### src/rtl/tls_pkg.sv
// Shared types and constants for the traffic phase scheduler: the phase
// enum, the bit positions of the lights vector, the light pattern for each
// phase, and small helpers for phase order and BCD conversion.
package tls_pkg;

  typedef enum logic [2:0] {
    AR_TO_X  = 3'd0,
    X_GREEN  = 3'd1,
    X_YELLOW = 3'd2,
    AR_TO_Y  = 3'd3,
    Y_GREEN  = 3'd4,
    Y_YELLOW = 3'd5,
    FLASH    = 3'd6
  } state_t;

  // lights = {Ry, Yy, Gy, Rx, Yx, Gx}
  localparam int LIGHT_GX = 0;
  localparam int LIGHT_YX = 1;
  localparam int LIGHT_RX = 2;
  localparam int LIGHT_GY = 3;
  localparam int LIGHT_YY = 4;
  localparam int LIGHT_RY = 5;

  localparam logic [5:0] LIGHTS_ALLRED   = 6'b100_100;
  localparam logic [5:0] LIGHTS_X_GREEN  = 6'b100_001;
  localparam logic [5:0] LIGHTS_X_YELLOW = 6'b100_010;
  localparam logic [5:0] LIGHTS_Y_GREEN  = 6'b001_100;
  localparam logic [5:0] LIGHTS_Y_YELLOW = 6'b010_100;
  localparam logic [5:0] LIGHTS_FLASH_ON = 6'b010_010;
  localparam logic [5:0] LIGHTS_DARK     = 6'b000_000;

  function automatic logic is_allred(state_t s);
    return (s == AR_TO_X) || (s == AR_TO_Y);
  endfunction

  function automatic logic is_green(state_t s);
    return (s == X_GREEN) || (s == Y_GREEN);
  endfunction

  // Normal rotation; FLASH always falls back to the X-side clearance.
  function automatic state_t next_phase(state_t s);
    state_t n;
    case (s)
      AR_TO_X:  n = X_GREEN;
      X_GREEN:  n = X_YELLOW;
      X_YELLOW: n = AR_TO_Y;
      AR_TO_Y:  n = Y_GREEN;
      Y_GREEN:  n = Y_YELLOW;
      default:  n = AR_TO_X;
    endcase
    return n;
  endfunction

  function automatic logic [5:0] phase_lights(state_t s, logic flash_on);
    logic [5:0] l;
    case (s)
      X_GREEN:  l = LIGHTS_X_GREEN;
      X_YELLOW: l = LIGHTS_X_YELLOW;
      Y_GREEN:  l = LIGHTS_Y_GREEN;
      Y_YELLOW: l = LIGHTS_Y_YELLOW;
      FLASH:    l = flash_on ? LIGHTS_FLASH_ON : LIGHTS_DARK;
      default:  l = LIGHTS_ALLRED;
    endcase
    return l;
  endfunction

  // 0..99 binary to {tens, units} BCD.
  function automatic logic [7:0] bin_to_bcd(logic [6:0] bin);
    logic [3:0] tens;
    logic [3:0] units;
    tens  = 4'(bin / 7'd10);
    units = 4'(bin % 7'd10);
    return {tens, units};
  endfunction

endpackage

### src/rtl/traffic_phase_scheduler_if.sv
// Tick/request inputs and light/display outputs of the phase scheduler.
// master = the side driving tick and requests, slave = the scheduler.
interface traffic_phase_scheduler_if;
  import tls_pkg::*;

  logic       tick;
  logic       flash_req;
  logic       ped_req;
  logic       ped_ack;
  logic [5:0] lights;
  logic [7:0] count_bcd;
  state_t     phase;
  logic       sec_pulse;

  modport master (
    output tick, flash_req, ped_req,
    input  ped_ack, lights, count_bcd, phase, sec_pulse
  );

  modport slave (
    input  tick, flash_req, ped_req,
    output ped_ack, lights, count_bcd, phase, sec_pulse
  );
endinterface

### src/rtl/tls_bin2bcd.sv
// Combinational 7-bit binary to 2-digit BCD; the parent registers the result.
module tls_bin2bcd
  import tls_pkg::*;
(
  input  logic [6:0] bin,
  output logic [7:0] bcd
);

  // Pure conversion, valid for 0..99.
  always_comb begin
    bcd = bin_to_bcd(bin);
  end

endmodule

### src/rtl/traffic_phase_scheduler.sv
// Two-road intersection phase sequencer with per-phase seconds countdown
// (BCD) and night-flash mode. Optional pedestrian green-shortening is
// compiled in when TLS_PED_REQ_EN is defined.
module traffic_phase_scheduler
  import tls_pkg::*;
#(
  parameter int unsigned TX_GREEN      = 30,
  parameter int unsigned TY_GREEN      = 15,
  parameter int unsigned T_YELLOW      = 3,
  parameter int unsigned T_ALLRED      = 1,
  parameter int unsigned T_PED         = 5,
  parameter int unsigned TICKS_PER_SEC = 10
) (
  input logic                       clk,
  input logic                       rst,
  traffic_phase_scheduler_if.slave  bus
);

  localparam int SUB_W = (TICKS_PER_SEC > 1) ? $clog2(TICKS_PER_SEC) : 1;
  localparam logic [SUB_W-1:0] SUB_LAST = SUB_W'(TICKS_PER_SEC - 1);
  localparam logic [6:0] SEC_ALLRED = 7'(T_ALLRED);
  localparam logic [6:0] SEC_PED    = 7'(T_PED);

  function automatic logic [6:0] phase_duration(state_t s);
    logic [6:0] d;
    case (s)
      X_GREEN:            d = 7'(TX_GREEN);
      Y_GREEN:            d = 7'(TY_GREEN);
      X_YELLOW, Y_YELLOW: d = 7'(T_YELLOW);
      default:            d = SEC_ALLRED;
    endcase
    return d;
  endfunction

  state_t           state_reg, state_next;
  logic [6:0]       sec_left_reg, sec_left_next;
  logic [SUB_W-1:0] sub_cnt_reg, sub_cnt_next;
  logic             flash_on_reg, flash_on_next;
  logic [5:0]       lights_reg, lights_next;
  logic [7:0]       count_bcd_reg, count_bcd_next;
  logic [7:0]       sec_left_bcd;
  logic             sec_pulse_reg;
  logic             sec_event;
  logic             ped_pending;

  tls_bin2bcd u_bin2bcd (
    .bin (sec_left_next),
    .bcd (sec_left_bcd)
  );

  // Sub-second prescaler, seconds countdown and phase transitions.
  always_comb begin
    state_next    = state_reg;
    sec_left_next = sec_left_reg;
    sub_cnt_next  = sub_cnt_reg;
    flash_on_next = flash_on_reg;
    sec_event     = 1'b0;

    if (bus.tick) begin
      if (sub_cnt_reg == SUB_LAST) begin
        sub_cnt_next = '0;
        sec_event    = 1'b1;
      end else begin
        sub_cnt_next = sub_cnt_reg + 1'b1;
      end
    end

    if (sec_event) begin
      if (state_reg == FLASH) begin
        if (!bus.flash_req) begin
          state_next    = AR_TO_X;
          sec_left_next = SEC_ALLRED;
        end else begin
          flash_on_next = ~flash_on_reg;
        end
      end else if (sec_left_reg > 7'd1) begin
        // A pending pedestrian request trims a long green down to T_PED.
        if (ped_pending && is_green(state_reg) && (sec_left_reg > SEC_PED)) begin
          sec_left_next = SEC_PED;
        end else begin
          sec_left_next = sec_left_reg - 7'd1;
        end
      end else if (is_allred(state_reg) && bus.flash_req) begin
        // Flash is only entered from a clearance, never by cutting a green.
        state_next    = FLASH;
        sec_left_next = '0;
        flash_on_next = 1'b1;
      end else begin
        state_next    = next_phase(state_reg);
        sec_left_next = phase_duration(next_phase(state_reg));
      end
    end

    lights_next = phase_lights(state_next, flash_on_next);
  end

  // Display value follows the new countdown; blank (00) while flashing.
  always_comb begin
    count_bcd_next = (state_next == FLASH) ? 8'h00 : sec_left_bcd;
  end

  // State and registered outputs.
  always_ff @(posedge clk or posedge rst) begin
    if (rst) begin
      state_reg     <= AR_TO_X;
      sec_left_reg  <= SEC_ALLRED;
      sub_cnt_reg   <= '0;
      flash_on_reg  <= 1'b0;
      lights_reg    <= LIGHTS_ALLRED;
      count_bcd_reg <= bin_to_bcd(SEC_ALLRED);
      sec_pulse_reg <= 1'b0;
    end else begin
      state_reg     <= state_next;
      sec_left_reg  <= sec_left_next;
      sub_cnt_reg   <= sub_cnt_next;
      flash_on_reg  <= flash_on_next;
      lights_reg    <= lights_next;
      count_bcd_reg <= count_bcd_next;
      sec_pulse_reg <= sec_event;
    end
  end

  assign bus.lights    = lights_reg;
  assign bus.count_bcd = count_bcd_reg;
  assign bus.phase     = state_reg;
  assign bus.sec_pulse = sec_pulse_reg;

`ifdef TLS_PED_REQ_EN
  logic ped_latch_reg;
  logic ped_ack_reg;
  logic enter_allred;

  // A request arriving on the serving edge is merged into that service.
  assign ped_pending  = ped_latch_reg | bus.ped_req;
  assign enter_allred = sec_event && (state_next != state_reg) && is_allred(state_next);

  // Request latch, served (cleared and acked) on the next all-red entry.
  always_ff @(posedge clk or posedge rst) begin
    if (rst) begin
      ped_latch_reg <= 1'b0;
      ped_ack_reg   <= 1'b0;
    end else begin
      ped_latch_reg <= ped_pending & ~enter_allred;
      ped_ack_reg   <= ped_pending & enter_allred;
    end
  end

  assign bus.ped_ack = ped_ack_reg;
`else
  logic ped_req_unused;

  assign ped_pending    = 1'b0;
  assign ped_req_unused = bus.ped_req;
  assign bus.ped_ack    = 1'b0;
`endif

endmodule

### src/flat_wrapper.sv
// flat-port wrapper written by rule: the top's interface ports become plain ports
module traffic_phase_scheduler_flat import tls_pkg::*;
#(
  parameter int unsigned TX_GREEN      = 30,
  parameter int unsigned TY_GREEN      = 15,
  parameter int unsigned T_YELLOW      = 3,
  parameter int unsigned T_ALLRED      = 1,
  parameter int unsigned T_PED         = 5,
  parameter int unsigned TICKS_PER_SEC = 10
)
  (clk, rst, bus_tick, bus_flash_req, bus_ped_req, bus_ped_ack, bus_lights, bus_count_bcd, bus_phase, bus_sec_pulse);
  traffic_phase_scheduler_if bus_i ();
  input logic clk;
  input logic rst;
  input wire logic [$bits(bus_i.tick)-1:0] bus_tick;
  input wire logic [$bits(bus_i.flash_req)-1:0] bus_flash_req;
  input wire logic [$bits(bus_i.ped_req)-1:0] bus_ped_req;
  output wire logic [$bits(bus_i.ped_ack)-1:0] bus_ped_ack;
  output wire logic [$bits(bus_i.lights)-1:0] bus_lights;
  output wire logic [$bits(bus_i.count_bcd)-1:0] bus_count_bcd;
  output wire logic [$bits(bus_i.phase)-1:0] bus_phase;
  output wire logic [$bits(bus_i.sec_pulse)-1:0] bus_sec_pulse;
  assign bus_i.tick = bus_tick;
  assign bus_i.flash_req = bus_flash_req;
  assign bus_i.ped_req = bus_ped_req;
  assign bus_ped_ack = bus_i.ped_ack;
  assign bus_lights = bus_i.lights;
  assign bus_count_bcd = bus_i.count_bcd;
  assign bus_phase = bus_i.phase;
  assign bus_sec_pulse = bus_i.sec_pulse;
  traffic_phase_scheduler #(.TX_GREEN(TX_GREEN), .TY_GREEN(TY_GREEN), .T_YELLOW(T_YELLOW), .T_ALLRED(T_ALLRED), .T_PED(T_PED), .TICKS_PER_SEC(TICKS_PER_SEC)) u_core (.clk(clk), .rst(rst), .bus(bus_i));
endmodule
### config.mk
export PLATFORM = asap7
export DESIGN_NAME = traffic_phase_scheduler_flat
export DESIGN_NICKNAME = d
export VERILOG_FILES = /design/src/rtl/tls_pkg.sv /design/src/rtl/traffic_phase_scheduler_if.sv /design/src/rtl/tls_bin2bcd.sv /design/src/rtl/traffic_phase_scheduler.sv /design/src/flat_wrapper.sv
export SDC_FILE = /design/constraint.sdc
export NUM_CORES = 1
export LEC_CHECK = 0
export ABC_AREA = 1
export BUFFER_PORTS_ARGS = -buffer_cell BUFx2_ASAP7_75t_R
export CELL_PAD_IN_SITES_DETAIL_PLACEMENT = 0
export CELL_PAD_IN_SITES_GLOBAL_PLACEMENT = 1
export CORE_MARGIN = 1
export CORE_UTILIZATION = 30
export CORNER = WC
export CTS_CLUSTER_DIAMETER = 40
export DETAILED_ROUTE_END_ITERATION = 7
export PLACE_DENSITY_LB_ADDON = 0.1
export SLEW_MARGIN = 20
export SYNTH_ARGS = -nofsm -noshare
export SYNTH_HDL_FRONTEND = slang
export SYNTH_SLANG_ARGS = --single-unit
### constraint.sdc
# times in ps, capacitances in fF
create_clock -name clk -period 1190 [get_ports clk]
set_clock_uncertainty 5 [all_clocks]
set_input_delay 59.5 -clock clk [delete_from_list [all_inputs] [get_ports clk]]
set_output_delay 59.5 -clock clk [all_outputs]
set_load 5 [all_outputs]
== Yosys cells after proc, flatten, opt, wreduce, memory -nomap -nowiden ==
Cells that the tools add are included.

* Add/sub/neg operators: 2
* $mul: 0
* Divide/modulo/power cells: 2
* Order comparisons: 1
* Eq/ne operators: 15
* Shift operators: 0
* Multiplexer cells: 27
* Bitwise logic cells: 1
* Reduce and logical (&&, ||, !) cells: 4

{| class="wikitable"
|+ Operators with widths
! operator !! number
|-
| 2-to-1 mux 7 bit || 5
|-
| one-hot mux 6 bit (5 select lines) || 1
|-
| 2-to-1 mux 3 bit || 9
|-
| == test 3 bit, second input constant || 7
|-
| one-hot mux 3 bit (5 select lines) || 1
|-
| one-hot mux 5 bit (3 select lines) || 1
|-
| == test 3 x 2 -> 1 bit, second input constant || 4
|-
| == test 3 x 1 -> 1 bit, second input constant || 3
|-
| 2-to-1 mux 8 bit || 1
|-
| divider 7 x 4 -> 7 bit, second input constant || 1
|-
| > comparator 7 x 1 -> 1 bit, second input constant || 1
|-
| modulo 7 x 4 -> 7 bit, second input constant || 1
|-
| 2-to-1 mux 1 bit || 7
|-
| subtractor 7 x 1 -> 7 bit, second input constant || 1
|-
| 2-to-1 mux 5 bit || 1
|-
| adder 4 x 1 -> 4 bit, second input constant || 1
|-
| == test 4 bit, second input constant || 1
|-
| 2-to-1 mux 4 bit || 1
|-
| logical NOT 3 bit || 1
|-
| OR reduction 2 bit || 1
|-
| logical AND 1 bit || 1
|-
| logical OR 1 bit || 1
|-
| NOT 1 bit || 1
|}

* Flip-flop bits (word level): 30
* Bits in latches: 0
* RAM bits: 0
* Memory bits (read-only): 0
* Bits of input ports: 5
* Output and inout bits: 19
* Word-level logic and storage cells: 59
* Memories: 0

== Logic depth before layout (Yosys ltp) ==
Gate-level depths: netlist of the first run.

* Depth after elaboration: 16
* Mapped depth: 20
* Gate-level depth less buffers: 20

== Hierarchy ==
From an unflattened synthesis of the first run, not the netlist that was laid out.

* Cells, all modules: 238
* Area total of the unflattened synthesis: 31.055 um2

{| class="wikitable"
|+ By module, submodules not included
! module !! instances !! cells each !! area an instance (um2) !! seq. area each (um2)
|-
| traffic_phase_scheduler || 1 || 180 || 25.005 || 11.372
|-
| tls_bin2bcd || 1 || 58 || 6.051 || 0.000
|}

== Worst setup path before layout of the first run ==
Ideal clock, no wire load.

* Path type: reg2reg
* Start point: register u_core.state_reg[1] (netlist: u_core.bus.phase[1])
* End point: register u_core.count_bcd_reg[2] (netlist: u_core.bus.count_bcd[2])
* Library setup time: 38.8 ps
* Arrival time: 684.6 ps
* Data required time: 1146.2 ps
* Setup slack: 461.6 ps
* Stages on the path, launching flop included: 20
* Buffers on the path: 0
* Clock period less this slack: 728.4 ps
* Path through: DFFASRHQNx1 -> INVx5 -> NAND2x2 -> NOR2x2 -> NAND2x2 -> NAND2x2 -> INVx4 -> AOI21x1 -> NOR2x2 -> NAND2x2 -> OAI21x1 -> INVx2 -> NAND2x1 -> AO21x2 -> INVx2 -> AOI21x1 -> XOR2x2 -> XOR2x1 -> NOR2x1 -> NOR3x1

* Cells in the longest elaborated chain, start to end: 15
* Elaborated cells on any way between the ends: 31
* Those cells by class: div: 1; eq/ne: 10; mux: 16; reduce/logical: 4

{| class="wikitable"
|+ Ends and longest elaborated chain
! what !! RTL line !! RTL
|-
| from (decl) || traffic_phase_scheduler.sv:35 || <nowiki>state_t state_reg, state_next;</nowiki>
|-
| from (signal assigned) || traffic_phase_scheduler.sv:113 || <nowiki>state_reg <= state_next;</nowiki>
|-
| == test 3 bit (tied with other cells) || n/a ||
|-
| one-hot mux 3 bit (5 select lines) || tls_pkg.sv:43 || <nowiki>case (s)</nowiki>
|-
| 2-to-1 mux 3 bit || traffic_phase_scheduler.sv:83 || <nowiki>end else if (is_allred(state_reg) && bus.flash_req) begin</nowiki>
|-
| 2-to-1 mux 3 bit || traffic_phase_scheduler.sv:76 || <nowiki>end else if (sec_left_reg > 7'd1) begin</nowiki>
|-
| 2-to-1 mux 3 bit || traffic_phase_scheduler.sv:69 || <nowiki>if (state_reg == FLASH) begin</nowiki>
|-
| 2-to-1 mux 3 bit || traffic_phase_scheduler.sv:68 || <nowiki>if (sec_event) begin</nowiki>
|-
| == test 3 x 2 -> 1 bit / == test 3 bit (equally long branches) || traffic_phase_scheduler.sv:26 || <nowiki>case (s)</nowiki>
|-
| OR reduction 2 bit || traffic_phase_scheduler.sv:26 ||
|-
| one-hot mux 5 bit (3 select lines) || traffic_phase_scheduler.sv:26 ||
|-
| 2-to-1 mux 7 bit || traffic_phase_scheduler.sv:83 ||
|-
| 2-to-1 mux 7 bit || traffic_phase_scheduler.sv:76 ||
|-
| 2-to-1 mux 7 bit || traffic_phase_scheduler.sv:69 ||
|-
| 2-to-1 mux 7 bit || traffic_phase_scheduler.sv:68 ||
|-
| modulo 7 x 4 -> 7 bit || tls_pkg.sv:72 || <nowiki>units = 4'(bin % 7'd10);</nowiki>
|-
| 2-to-1 mux 8 bit * || traffic_phase_scheduler.sv:99 || <nowiki>count_bcd_next = (state_next == FLASH) ? 8'h00 : sec_left_bcd;</nowiki>
|-
| via u_core.count_bcd_next[2] || traffic_phase_scheduler.sv:40 || <nowiki>logic [7:0] count_bcd_reg, count_bcd_next;</nowiki>
|-
| to (signal assigned) || traffic_phase_scheduler.sv:110 || <nowiki>count_bcd_reg <= bin_to_bcd(SEC_ALLRED);</nowiki>
|-
| to (signal assigned) || traffic_phase_scheduler.sv:118 || <nowiki>count_bcd_reg <= count_bcd_next;</nowiki>
|-
| to (decl) || traffic_phase_scheduler.sv:40 ||
|}

The timed path passes the listed nets; every way through them passes the cells marked *. The select of a mux whose other input is x is not followed.
A chain may end at the register's enable or synchronous reset.

== Worst setup path after layout of the first run ==
Ends and elaborated chain as after synthesis.

==> out/metrics.cfg, run 1 <==
[logic_synthesis]
syn_avg_cell_area_um2 = 0.130
synth_cell_type_count = 34
dominantRegCellSynth = DFFASRHQNx1
synth_fa_ha_area_share_pct = 0
seq_area_frac_synth_pct = 37.5
synthSimpleGateAreaFrac_pct = 29.3
synth_seq_cells = 30
syn_area_um2 = 30.3
synth_comb_area_leader = simple AND/OR/NAND/NOR gates
syn-instance-count = 233
yosysWarnings = 1
synth_compound_area_share_pct = 18.5
synthXorXnorAreaFrac_pct = 3.75
async_flop_share_pct = 100

[clock_tree]
cts.sinks = 30
cts_buffers = 5
cts_resized = 0
cts.clk_slew.worst_paths_ps = 49
clkLatencyLatePin_ps = 75
clockBufferDepth = 2
holdBufCountCts = 0
cts_tree = done
post-cts-setup-buffers = 0
cts_root_buffer = BUFx2
cts_max_level = 2

[timing]
fmax_mhz = 1290
slew_headroom_pct = 34.4
tightest_slew_ps = 210
layout_min_cycle_time_ps = 776
final.setup.tns_ps = 0
maxSlewViolCount = 0
timing.final.crit_share_pct = 65.2
finalHoldViolCount = 0
rsz0062_at_grt = false
setup_viol_count_final = 0

[detailed_routing]
wire_per_inst_um = 1.41
wl_m2_um = 215
drt_first_pass_iters = 3
wl_m4_um = 20
wl_m3_um = 251
initialDrtViolationCount = 27
routed-via-count = 1876
vias_per_cell = 5.27
drc_errors = 0
wirelength_um = 503
ant_nets = 0

[floorplan]
die_width_um = 12.1
fp.dieArea_um2 = 145
chipHeight_um = 12.1
placementRows = 36
start_util_pct = 31.2
core_um2 = 97.1
ios = 24

[grt]
grt_pass1_vias = 1847
grt_max_degree = 31
grt_overflow = 0
grt_pass1_wl_um = 853
grt_usage_pct = 4.48

[layout]
final_nets = 288
num_antenna_cells = 0
final_common_cell = INVx1
syn2layout_area_growth_pct = 16.8
final_cell_count_no_fill = 356
largest_reg_flops = 8
most-common-layout-cells = INVx1 (38), DFFASRHQNx1 (30), TIEHIx1 (30)
drive_gt1_share_pct = 27.1

[worst_setup_path]
end_kind = flip-flop
criticalPathCategory = flip-flop to flip-flop
crit_path_start_kind = flip-flop
cp.required_ps = 1230
path_max_fanout = 6
arrival_ps = 816

[job]
max-cap-violations = 0

[power]
ir_drop_mv = 0.812
leakagePower_nw = 348
cellPowerDensity_nw_per_um2 = 3330

[min_path]
holdCritPathClass = input pin to async pin

[placed_design]
gp_congestion = 0.508
dp_cells = 348
dp_hpwl_um = 400
io_buffers = 21

[run_status]
status = finished, final reports clean

==> cells by family (layout without fill, tap and decap cells) <==
group                     Yosys count  in the layout
DFF                                30             30
xor gates and xnor gates            7              7
AOI/OAI and AO/OA                  51             51
and+or+nand+nor                    84             84
buffers and inverters              59             81
other                               2             31
==> critical path: stages, from the launching register on <==
cell	delay (ps)
DFFASRHQNx1	141
INVx5	27
NAND2x2	20
NOR2x2	38
NAND2x2	28
NAND2x2	33
INVx4	23
AOI21x1	42
NOR2x2	42
NAND2x2	34
NOR2x2	27
INVx2	18
NAND3x1	21
NAND3x1	50
AOI21x1	43
XOR2x2	68
XOR2x1	36
NOR2x1	25
NOR3x1	19
==> metal layers <==
| metal | up-vias | part of all wire, % | track usage (%) |
|---|---|---|---|
| M7 | - | 0 | 0 |
| M6 | 0 | 0 | 0 |
| M5 | 0 | 3.0 | 1.57 |
| M4 | 17 | 4.0 | 1.11 |
| M3 | 48 | 50 | 9.41 |
| M2 | 1022 | 43 | 9.61 |
| M1 | 789 | - | - |
==> cell usage after synthesis (2+ instances only) <==
cell type | instances | area share [%]
AND2x2 | 5 | 1.4
AND3x1 | 6 | 1.7
AO21x1 | 15 | 4.3
AO32x1 | 3 | 1.2
AOI211x1 | 2 | 1.2
AOI21x1 | 10 | 3.8
BUFx2 | 4 | 0.96
DFFASRHQNx1 | 30 | 38
INVx1 | 39 | 5.6
INVx2 | 10 | 1.9
INVx4 | 2 | 0.58
NAND2x1 | 21 | 6.1
NAND2x2 | 5 | 2.4
NAND3x1 | 6 | 3.2
NOR2x1 | 27 | 7.8
NOR2x2 | 4 | 1.9
NOR3x1 | 5 | 2.6
OA211x2 | 3 | 1.2
OA21x2 | 8 | 2.7
OAI21x1 | 8 | 3.1
OR3x1 | 3 | 0.87
XNOR2x2 | 2 | 1.1
XOR2x2 | 4 | 2.1
==> path summary, 6_finish.rpt <==
| kind | from | end | slack, ps | cells past startpoint |
|---|---|---|---|---|
| max in group asynchronous | rst | u_core.bus.lights[5]$_DFF_PP1_ | 1058 | 2 |
| min | rst | u_core.bus.count_bcd[2]$_DFF_PP0_ | 23 | 2 |
| min reg2reg | u_core.sub_cnt_reg[2]$_DFFE_PP0P_ | u_core.sub_cnt_reg[1]$_DFFE_PP0P_ | 105 | 2 |
| min in group clk | bus_tick | u_core.sub_cnt_reg[1]$_DFFE_PP0P_ | 23 | 3 |
| max | u_core.bus.phase[1]$_DFF_PP0_ | u_core.bus.count_bcd[2]$_DFF_PP0_ | 414 | 18 |
| max reg2reg | u_core.bus.phase[1]$_DFF_PP0_ | u_core.bus.count_bcd[2]$_DFF_PP0_ | 414 | 18 |
==> power by group <==
group	switching, W	leakage [nW]	internal (W)
combinational	0.0000390	261	0.0000280
clock	0.00000848	13.7	0.00000865
sequential	0.00000456	73.4	0.0000288
total	0.0000520	348	0.0000655
==> through the flow <==
step	utilization (%)	instance area (um^2)	hold WS [ps]	worst slack (ps)	total power (W)
after floorplan	-	31.6	73.1	462	0.0000944
after global placement	35.6	34.6	108	415	0.000102
after detailed placement	35.6	34.6	108	418	0.000102
after CTS	36.5	35.4	20.1	408	0.000119
after global routing	36.5	35.4	19.1	369	0.000124
final	36.5	35.4	22.6	414	0.000118
==> layout make-up <==
cell class	count	area, um^2
fillers	521	61.7
clock buffers	7	0.744
well taps	72	2.10
clock inverters	1	0.0875
repair buffers	21	1.53
inverters	52	2.58
multi-input cells	142	15.6
tie cells	31	1.36
flip-flops and latches	30	11.4
No activity file was read; power rests on OpenSTA's default activity.
==> run 2: changes to the inputs <==
- clock period: 1190 -> 724 ps (I/O delays scaled with it)
==> out/metrics.cfg, run 2 (synthesis results as in run 1) <==
[run_status]
status = finished, violations left  ; was finished, final reports clean
violations = hold timing

[worst_setup_path]
worstReg2RegEnd = u_core.bus.count_bcd[2]$_DFF_PP0_  ; unchanged
crit_path_start_kind = flip-flop  ; unchanged
end_kind = flip-flop  ; unchanged
cp_cell_sequence = NAND2x2, NOR2x2, BUFx6f, BUFx2, AOI21x1, OAI21x1, INVx2, NAND2x2, OAI21x1, INVx2, BUFx6f, XOR2x2, BUFx6f, NAND2x2, AOI21x1, OAI21x1, AOI21x1, NOR2x1, NOR3x1  ; was INVx5, NAND2x2, NOR2x2, NAND2x2, NAND2x2, INVx4, AOI21x1, NOR2x2, NAND2x2, NOR2x2, INVx2, NAND3x1, NAND3x1, AOI21x1, XOR2x2, XOR2x1, NOR2x1, NOR3x1
criticalPathCategory = flip-flop to flip-flop  ; unchanged
path_buf_inv = 6  ; was 3
reg2reg_slack_ps = 11  ; was 414 ps
path_max_fanout = 5  ; was 6
cp.required_ps = 763  ; was 1230 ps
cp_slowest_cell = DFFASRHQNx1  ; unchanged
ff2ff_path_depth = 19  ; was 18
cp_top_family = buffers and inverters  ; was simple AND/OR/NAND/NOR gates
rr_startpoint = u_core.bus.phase[0]$_DFF_PP0_  ; was u_core.bus.phase[1]$_DFF_PP0_
worst_path_largest_cell_delay_ps = 133  ; was 141 ps
arrival_ps = 752  ; was 816 ps

[timing]
whs_ps = -1.37  ; was 22.6 ps
slew_headroom_pct = 35.2  ; was 34.4%
rsz0062_at_grt = true  ; was false
setup_viol_count_final = 0  ; unchanged
tightest_slew_ps = 207  ; was 210 ps
fmax_mhz = 1400  ; was 1290 MHz
finalHoldViolCount = 7  ; was 0
fin_ws_ps = 10.6  ; was 414 ps
layout_min_cycle_time_ps = 713  ; was 776 ps
maxSlewViolCount = 0  ; unchanged
final.setup.tns_ps = 0  ; unchanged
timing.final.crit_share_pct = 98.5  ; was 65.2%

[floorplan]
start_util_pct = 31.2  ; unchanged
core_um2 = 97.1  ; unchanged
ios = 24  ; unchanged
placementRows = 36  ; unchanged
fp.dieArea_um2 = 145  ; unchanged
die_width_um = 12.1  ; unchanged
chipHeight_um = 12.1  ; unchanged

[clock_tree]
cts_tree = done  ; unchanged
cts.sinks = 30  ; unchanged
cts_buffers = 5  ; unchanged
cts_max_level = 2  ; unchanged
cts_root_buffer = BUFx2  ; unchanged
clkLatencyLatePin_ps = 76  ; was 75 ps
cts.clk_slew.worst_paths_ps = 49  ; about the same
clockBufferDepth = 2  ; unchanged

[grt]
grt_pass1_vias = 1965  ; was 1847
grt_usage_pct = 4.66  ; was 4.48%
grt_pass1_wl_um = 902  ; was 853 um
grt_max_degree = 31  ; unchanged
grt_overflow = 0  ; unchanged

[layout]
syn2layout_area_growth_pct = 25.7  ; was 16.8%
num_antenna_cells = 0  ; unchanged
drive_gt1_share_pct = 34.9  ; was 27.1%
final_common_cell = BUFx2  ; was INVx1
final_nets = 319  ; was 288
largest_reg_flops = 8  ; unchanged
most-common-layout-cells = BUFx2 (50), INVx1 (38), DFFASRHQNx1 (30), TIEHIx1 (30), NOR2x1 (27)  ; was INVx1 (38), DFFASRHQNx1 (30), TIEHIx1 (30)
final_cell_count_no_fill = 387  ; was 356

[detailed_routing]
drt_first_pass_iters = 4  ; was 3
drc_errors = 0  ; unchanged
initialDrtViolationCount = 30  ; was 27
wire_per_inst_um = 1.32  ; was 1.41 um
routed-via-count = 2052  ; was 1876
vias_per_cell = 5.30  ; was 5.27
wirelength_um = 509  ; was 503 um
ant_nets = 0  ; unchanged

[power]
leakagePower_nw = 422  ; was 348 nW
power_frac_seq_pct = 26.3  ; was 28.4%
p_switching_w = 0.0000876  ; was 0.0000520 W
ir_drop_mv = 1.34  ; was 0.812 mV
p_clk_share_pct = 13.7  ; was 14.5%
internal_power_w = 0.000116  ; was 0.0000655 W
switching_share_pct = 42.9  ; was 44.2%
power_frac_comb_pct = 59.9  ; was 57.1%
cellPowerDensity_nw_per_um2 = 5350  ; was 3330 nW/um^2

[placed_design]
gp_congestion = 0.510  ; was 0.508
io_buffers = 21  ; unchanged
dp_slack_ps = 4.89  ; was 418 ps
dp_hpwl_um = 404  ; was 400 um
dp_cells = 366  ; was 348

[min_path]
holdCritPathClass = input pin to async pin  ; unchanged

[job]
max-cap-violations = 0  ; unchanged

run 2: power by group through the flow:
| stage | sequential (W) | clock, W | combinational, W |
|---|---|---|---|
| after floorplan | 0.0000553 | 0 | 0.0000995 |
| after global placement | 0.0000550 | 0 | 0.000116 |
| after detailed placement | 0.0000550 | 0 | 0.000116 |
| after CTS | 0.0000539 | 0.0000290 | 0.000117 |
| after global routing | 0.0000544 | 0.0000303 | 0.000130 |
| final | 0.0000538 | 0.0000281 | 0.000122 |
run 2: how the worst max path moves through the flow:
stage,end,from,cells past startpoint,slack [ps]
finish,u_core.bus.count_bcd[2]$_DFF_PP0_,u_core.bus.phase[0]$_DFF_PP0_,19,11
global route,u_core.bus.count_bcd[1]$_DFF_PP0_,u_core.bus.phase[0]$_DFF_PP0_,18,-23
CTS,u_core.bus.count_bcd[1]$_DFF_PP0_,u_core.bus.phase[1]$_DFF_PP0_,19,2
detailed placement,u_core.bus.count_bcd[2]$_DFF_PP0_,u_core.bus.phase[1]$_DFF_PP0_,18,5
global placement,u_core.bus.count_bcd[2]$_DFF_PP0_,u_core.bus.phase[1]$_DFF_PP0_,18,8
floorplan,u_core.bus.count_bcd[2]$_DFF_PP0_,u_core.bus.phase[1]$_DFF_PP0_,19,-1
run 2: timing repair:
| item | 4_1_cts | 5_1_grt |
|---|---|---|
| hold buffers | 1 | 0 |
| setup buffers | 2 | 10 |
| resized for setup | 0 | 6 |
| hold endpoints to repair | 2 | 0 |
| setup endpoints to repair | 1 | 4 |
| pin swaps | 3 | 20 |
run 2: per-layer routing:
| metal | global-route usage, % | vias to the layer above | wire, um |
|---|---|---|---|
| M5 | 1.49 | 0 | 15 |
| M6 | 0 | 0 | 0 |
| M4 | 1.30 | 17 | 19 |
| M1 | - | 853 | - |
| M3 | 9.81 | 49 | 262 |
| M7 | 0 | - | 0 |
| M2 | 9.99 | 1133 | 213 |
run 2: per-stage QoR:
stage	hold WS, ps	power (W)	area (um^2)	util, %
after floorplan	49.8	0.000155	31.6	-
final	-1.37	0.000204	38.1	39.3
after CTS	0.968	0.000200	37.0	38.2
after global routing	0.731	0.000215	38.1	39.3
after detailed placement	90.1	0.000171	35.9	37.0
after global placement	89.8	0.000171	35.9	37.0
run 2: final cells by class:
| type | count | area (um^2) |
|---|---|---|
| Multi-Input combinational cell | 142 | 15.8 |
| Sequential cell | 30 | 11.4 |
| Tap cell | 72 | 2.10 |
| Fill cell | 542 | 59.0 |
| Tie cell | 31 | 1.36 |
| Clock buffer | 7 | 0.744 |
| Timing Repair Buffer | 52 | 4.13 |
| Inverter | 52 | 2.58 |
| Clock inverter | 1 | 0.0875 |
==> run 3: changes to the inputs <==
- BUFFER_PORTS_ARGS: -buffer_cell BUFx2_ASAP7_75t_R -> default
- DONT_BUFFER_PORTS: default -> 1
- clock period: 724 -> 849 ps (I/O delays scaled with it)
==> out/metrics.cfg, run 3 (synthesis results as in run 1) <==
[detailed_routing]
wirelength_um = 516  ; was 509 um
wire_per_inst_um = 1.51  ; was 1.32 um
vias_per_cell = 5.62  ; was 5.30
wl_m4_um = 25  ; was 19 um
drc_errors = 0  ; unchanged
drt_first_pass_iters = 2  ; was 4
wl_m2_um = 217  ; was 213 um
ant_nets = 0  ; unchanged
initialDrtViolationCount = 14  ; was 30
wl_m3_um = 258  ; was 262 um
routed-via-count = 1915  ; was 2052

[layout]
drive_gt1_share_pct = 23.0  ; was 34.9%
syn2layout_area_growth_pct = 13.2  ; was 25.7%
final_common_cell = INVx1  ; was BUFx2
final_nets = 273  ; was 319
most-common-layout-cells = INVx1 (38), DFFASRHQNx1 (30), TIEHIx1 (30)  ; was BUFx2 (50), INVx1 (38), DFFASRHQNx1 (30), TIEHIx1 (30), NOR2x1 (27)
num_antenna_cells = 0  ; unchanged
n_fill_cell = 521  ; was 542
fin_util_pct = 35.3  ; was 39.3%
largest_reg_flops = 8  ; unchanged

[floorplan]
die_width_um = 12.1  ; unchanged
ios = 24  ; unchanged
start_util_pct = 31.2  ; unchanged
core_um2 = 97.1  ; unchanged
fp.dieArea_um2 = 145  ; unchanged
chipHeight_um = 12.1  ; unchanged
placementRows = 36  ; unchanged

[worst_setup_path]
critical_path_depth = 16  ; was 19
endpoint = u_core.bus.count_bcd[2]$_DFF_PP0_  ; unchanged
crit_path_start_kind = flip-flop  ; unchanged
cp.required_ps = 889  ; was 763 ps
arrival_ps = 812  ; was 752 ps
cpMostUsedCell = NAND2x2
rr_startpoint = u_core.bus.phase[0]$_DFF_PP0_  ; unchanged
cp_cell_sequence = NAND2x2, NOR2x2, NAND2x2, NAND2x2, INVx4, NOR2x1, AOI21x1, INVx4, NOR2x2, OAI21x1, NAND3x1, AOI21x1, XOR2x2, XOR2x1, NOR2x1, NOR3x1  ; was NAND2x2, NOR2x2, BUFx6f, BUFx2, AOI21x1, OAI21x1, INVx2, NAND2x2, OAI21x1, INVx2, BUFx6f, XOR2x2, BUFx6f, NAND2x2, AOI21x1, OAI21x1, AOI21x1, NOR2x1, NOR3x1
cp_slowest_cell = DFFASRHQNx1  ; unchanged
ff2ff_path_depth = 16  ; was 19
worstReg2RegEnd = u_core.bus.count_bcd[2]$_DFF_PP0_  ; unchanged
reg2reg_slack_ps = 77  ; was 11 ps
critPathLaunch = u_core.bus.phase[0]$_DFF_PP0_  ; unchanged
worst_path_largest_cell_delay_ps = 144  ; was 133 ps
path_max_fanout = 7  ; was 5
cp_top_family = simple AND/OR/NAND/NOR gates  ; was buffers and inverters
end_kind = flip-flop  ; unchanged
path_buf_inv = 2  ; was 6
criticalPathCategory = flip-flop to flip-flop  ; unchanged

[timing]
setup_viol_count_final = 0  ; unchanged
slew_headroom_pct = 34.0  ; was 35.2%
timing.final.crit_share_pct = 91.0  ; was 98.5%
fmax_mhz = 1290  ; was 1400 MHz
final.setup.tns_ps = 0  ; unchanged
finalHoldViolCount = 0  ; was 7
rsz0062_at_grt = false  ; was true
maxSlewViolCount = 0  ; unchanged
layout_min_cycle_time_ps = 772  ; was 713 ps
tightest_slew_ps = 211  ; was 207 ps

[clock_tree]
cts_max_level = 2  ; unchanged
cts.sinks = 30  ; unchanged
cts_root_buffer = BUFx2  ; unchanged
cts_resized = 0  ; unchanged
cts_buffers = 5  ; unchanged
cts.clk_slew.worst_paths_ps = 49  ; about the same
clkLatencyLatePin_ps = 76  ; about the same
cts_tree = done  ; unchanged
clockBufferDepth = 2  ; unchanged

[placed_design]
dp_hpwl_um = 397  ; was 404 um
io_buffers = 0  ; was 21
gp_congestion = 0.505  ; was 0.510

[grt]
grt_max_degree = 31  ; unchanged
grt_usage_pct = 4.61  ; was 4.66%
grt_pass1_vias = 1793  ; was 1965
grt_overflow = 0  ; unchanged
grt_pass1_wl_um = 871  ; was 902 um

[min_path]
holdCritPathClass = input pin to async pin  ; unchanged

[job]
max-cap-violations = 0  ; unchanged

[power]
leakagePower_nw = 324  ; was 422 nW
power_w = 0.000161  ; was 0.000204 W
cellPowerDensity_nw_per_um2 = 4700  ; was 5350 nW/um^2
ir_drop_mv = 1.08  ; was 1.34 mV

[run_status]
status = finished, final reports clean  ; was finished, violations left

[run 3: worst min-delay path by stage]
stage	to	startpoint
2_1_floorplan	u_core.sub_cnt_reg[1]$_DFFE_PP0P_	bus_tick
3_3_place_gp	u_core.sub_cnt_reg[1]$_DFFE_PP0P_	bus_tick
3_5_place_dp	u_core.sub_cnt_reg[1]$_DFFE_PP0P_	bus_tick
4_1_cts	u_core.sub_cnt_reg[1]$_DFFE_PP0P_	bus_tick
5_1_grt	u_core.bus.count_bcd[4]$_DFF_PP0_	rst
6_report	u_core.bus.count_bcd[4]$_DFF_PP0_	rst
[run 3: final cells by class]
class | count | area (um^2) | area share, %
Sequential cell | 30 | 11.4 | 33.1
Tie cell | 31 | 1.36 | 3.95
Inverter | 52 | 2.58 | 7.52
Clock inverter | 1 | 0.0875 | 0.255
Timing Repair Buffer | 6 | 0.437 | 1.27
Clock buffer | 7 | 0.744 | 2.17
Tap cell | 72 | 2.10 | 6.12
Multi-Input combinational cell | 142 | 15.6 | 45.6
[run 3: stage by stage]
step | hold WS [ps] | instance area (um^2) | cells | worst slack (ps)
CTS | 0.714 | 34.2 | 340 | 73.0
global placement | 57.2 | 33.2 | 329 | 77.3
floorplan | 56.0 | 31.6 | 262 | 121
global route | 5.58 | 34.3 | 341 | 37.7
finish | 5.53 | 34.3 | 341 | 76.7
detailed placement | 57.6 | 33.2 | 329 | 81.3
[run 3: per-layer routing]
layer  part of all wire [%]  up-vias  track usage, %
M1                        -      761               -
M5                      2.9        0            1.68
M2                       42     1072            10.2
M3                       50       64            9.41
M6                        0        0               0
M7                        0        -               0
M4                      4.8       18            1.14
[run 3: repair_timing]
item / CTS / global route
hold buffers: 3 / 1
setup buffers: 0 / 0
endpoints found under the setup margin: 0 / 0
hold endpoints to repair: 29 / 2
[run 3: power breakdown]
group          leakage [nW]  internal, W  switching [W]  total [W]
Clock                  13.7    0.0000121      0.0000121  0.0000242
Combinational           237    0.0000366      0.0000534  0.0000902
Sequential             73.4    0.0000404     0.00000635  0.0000468
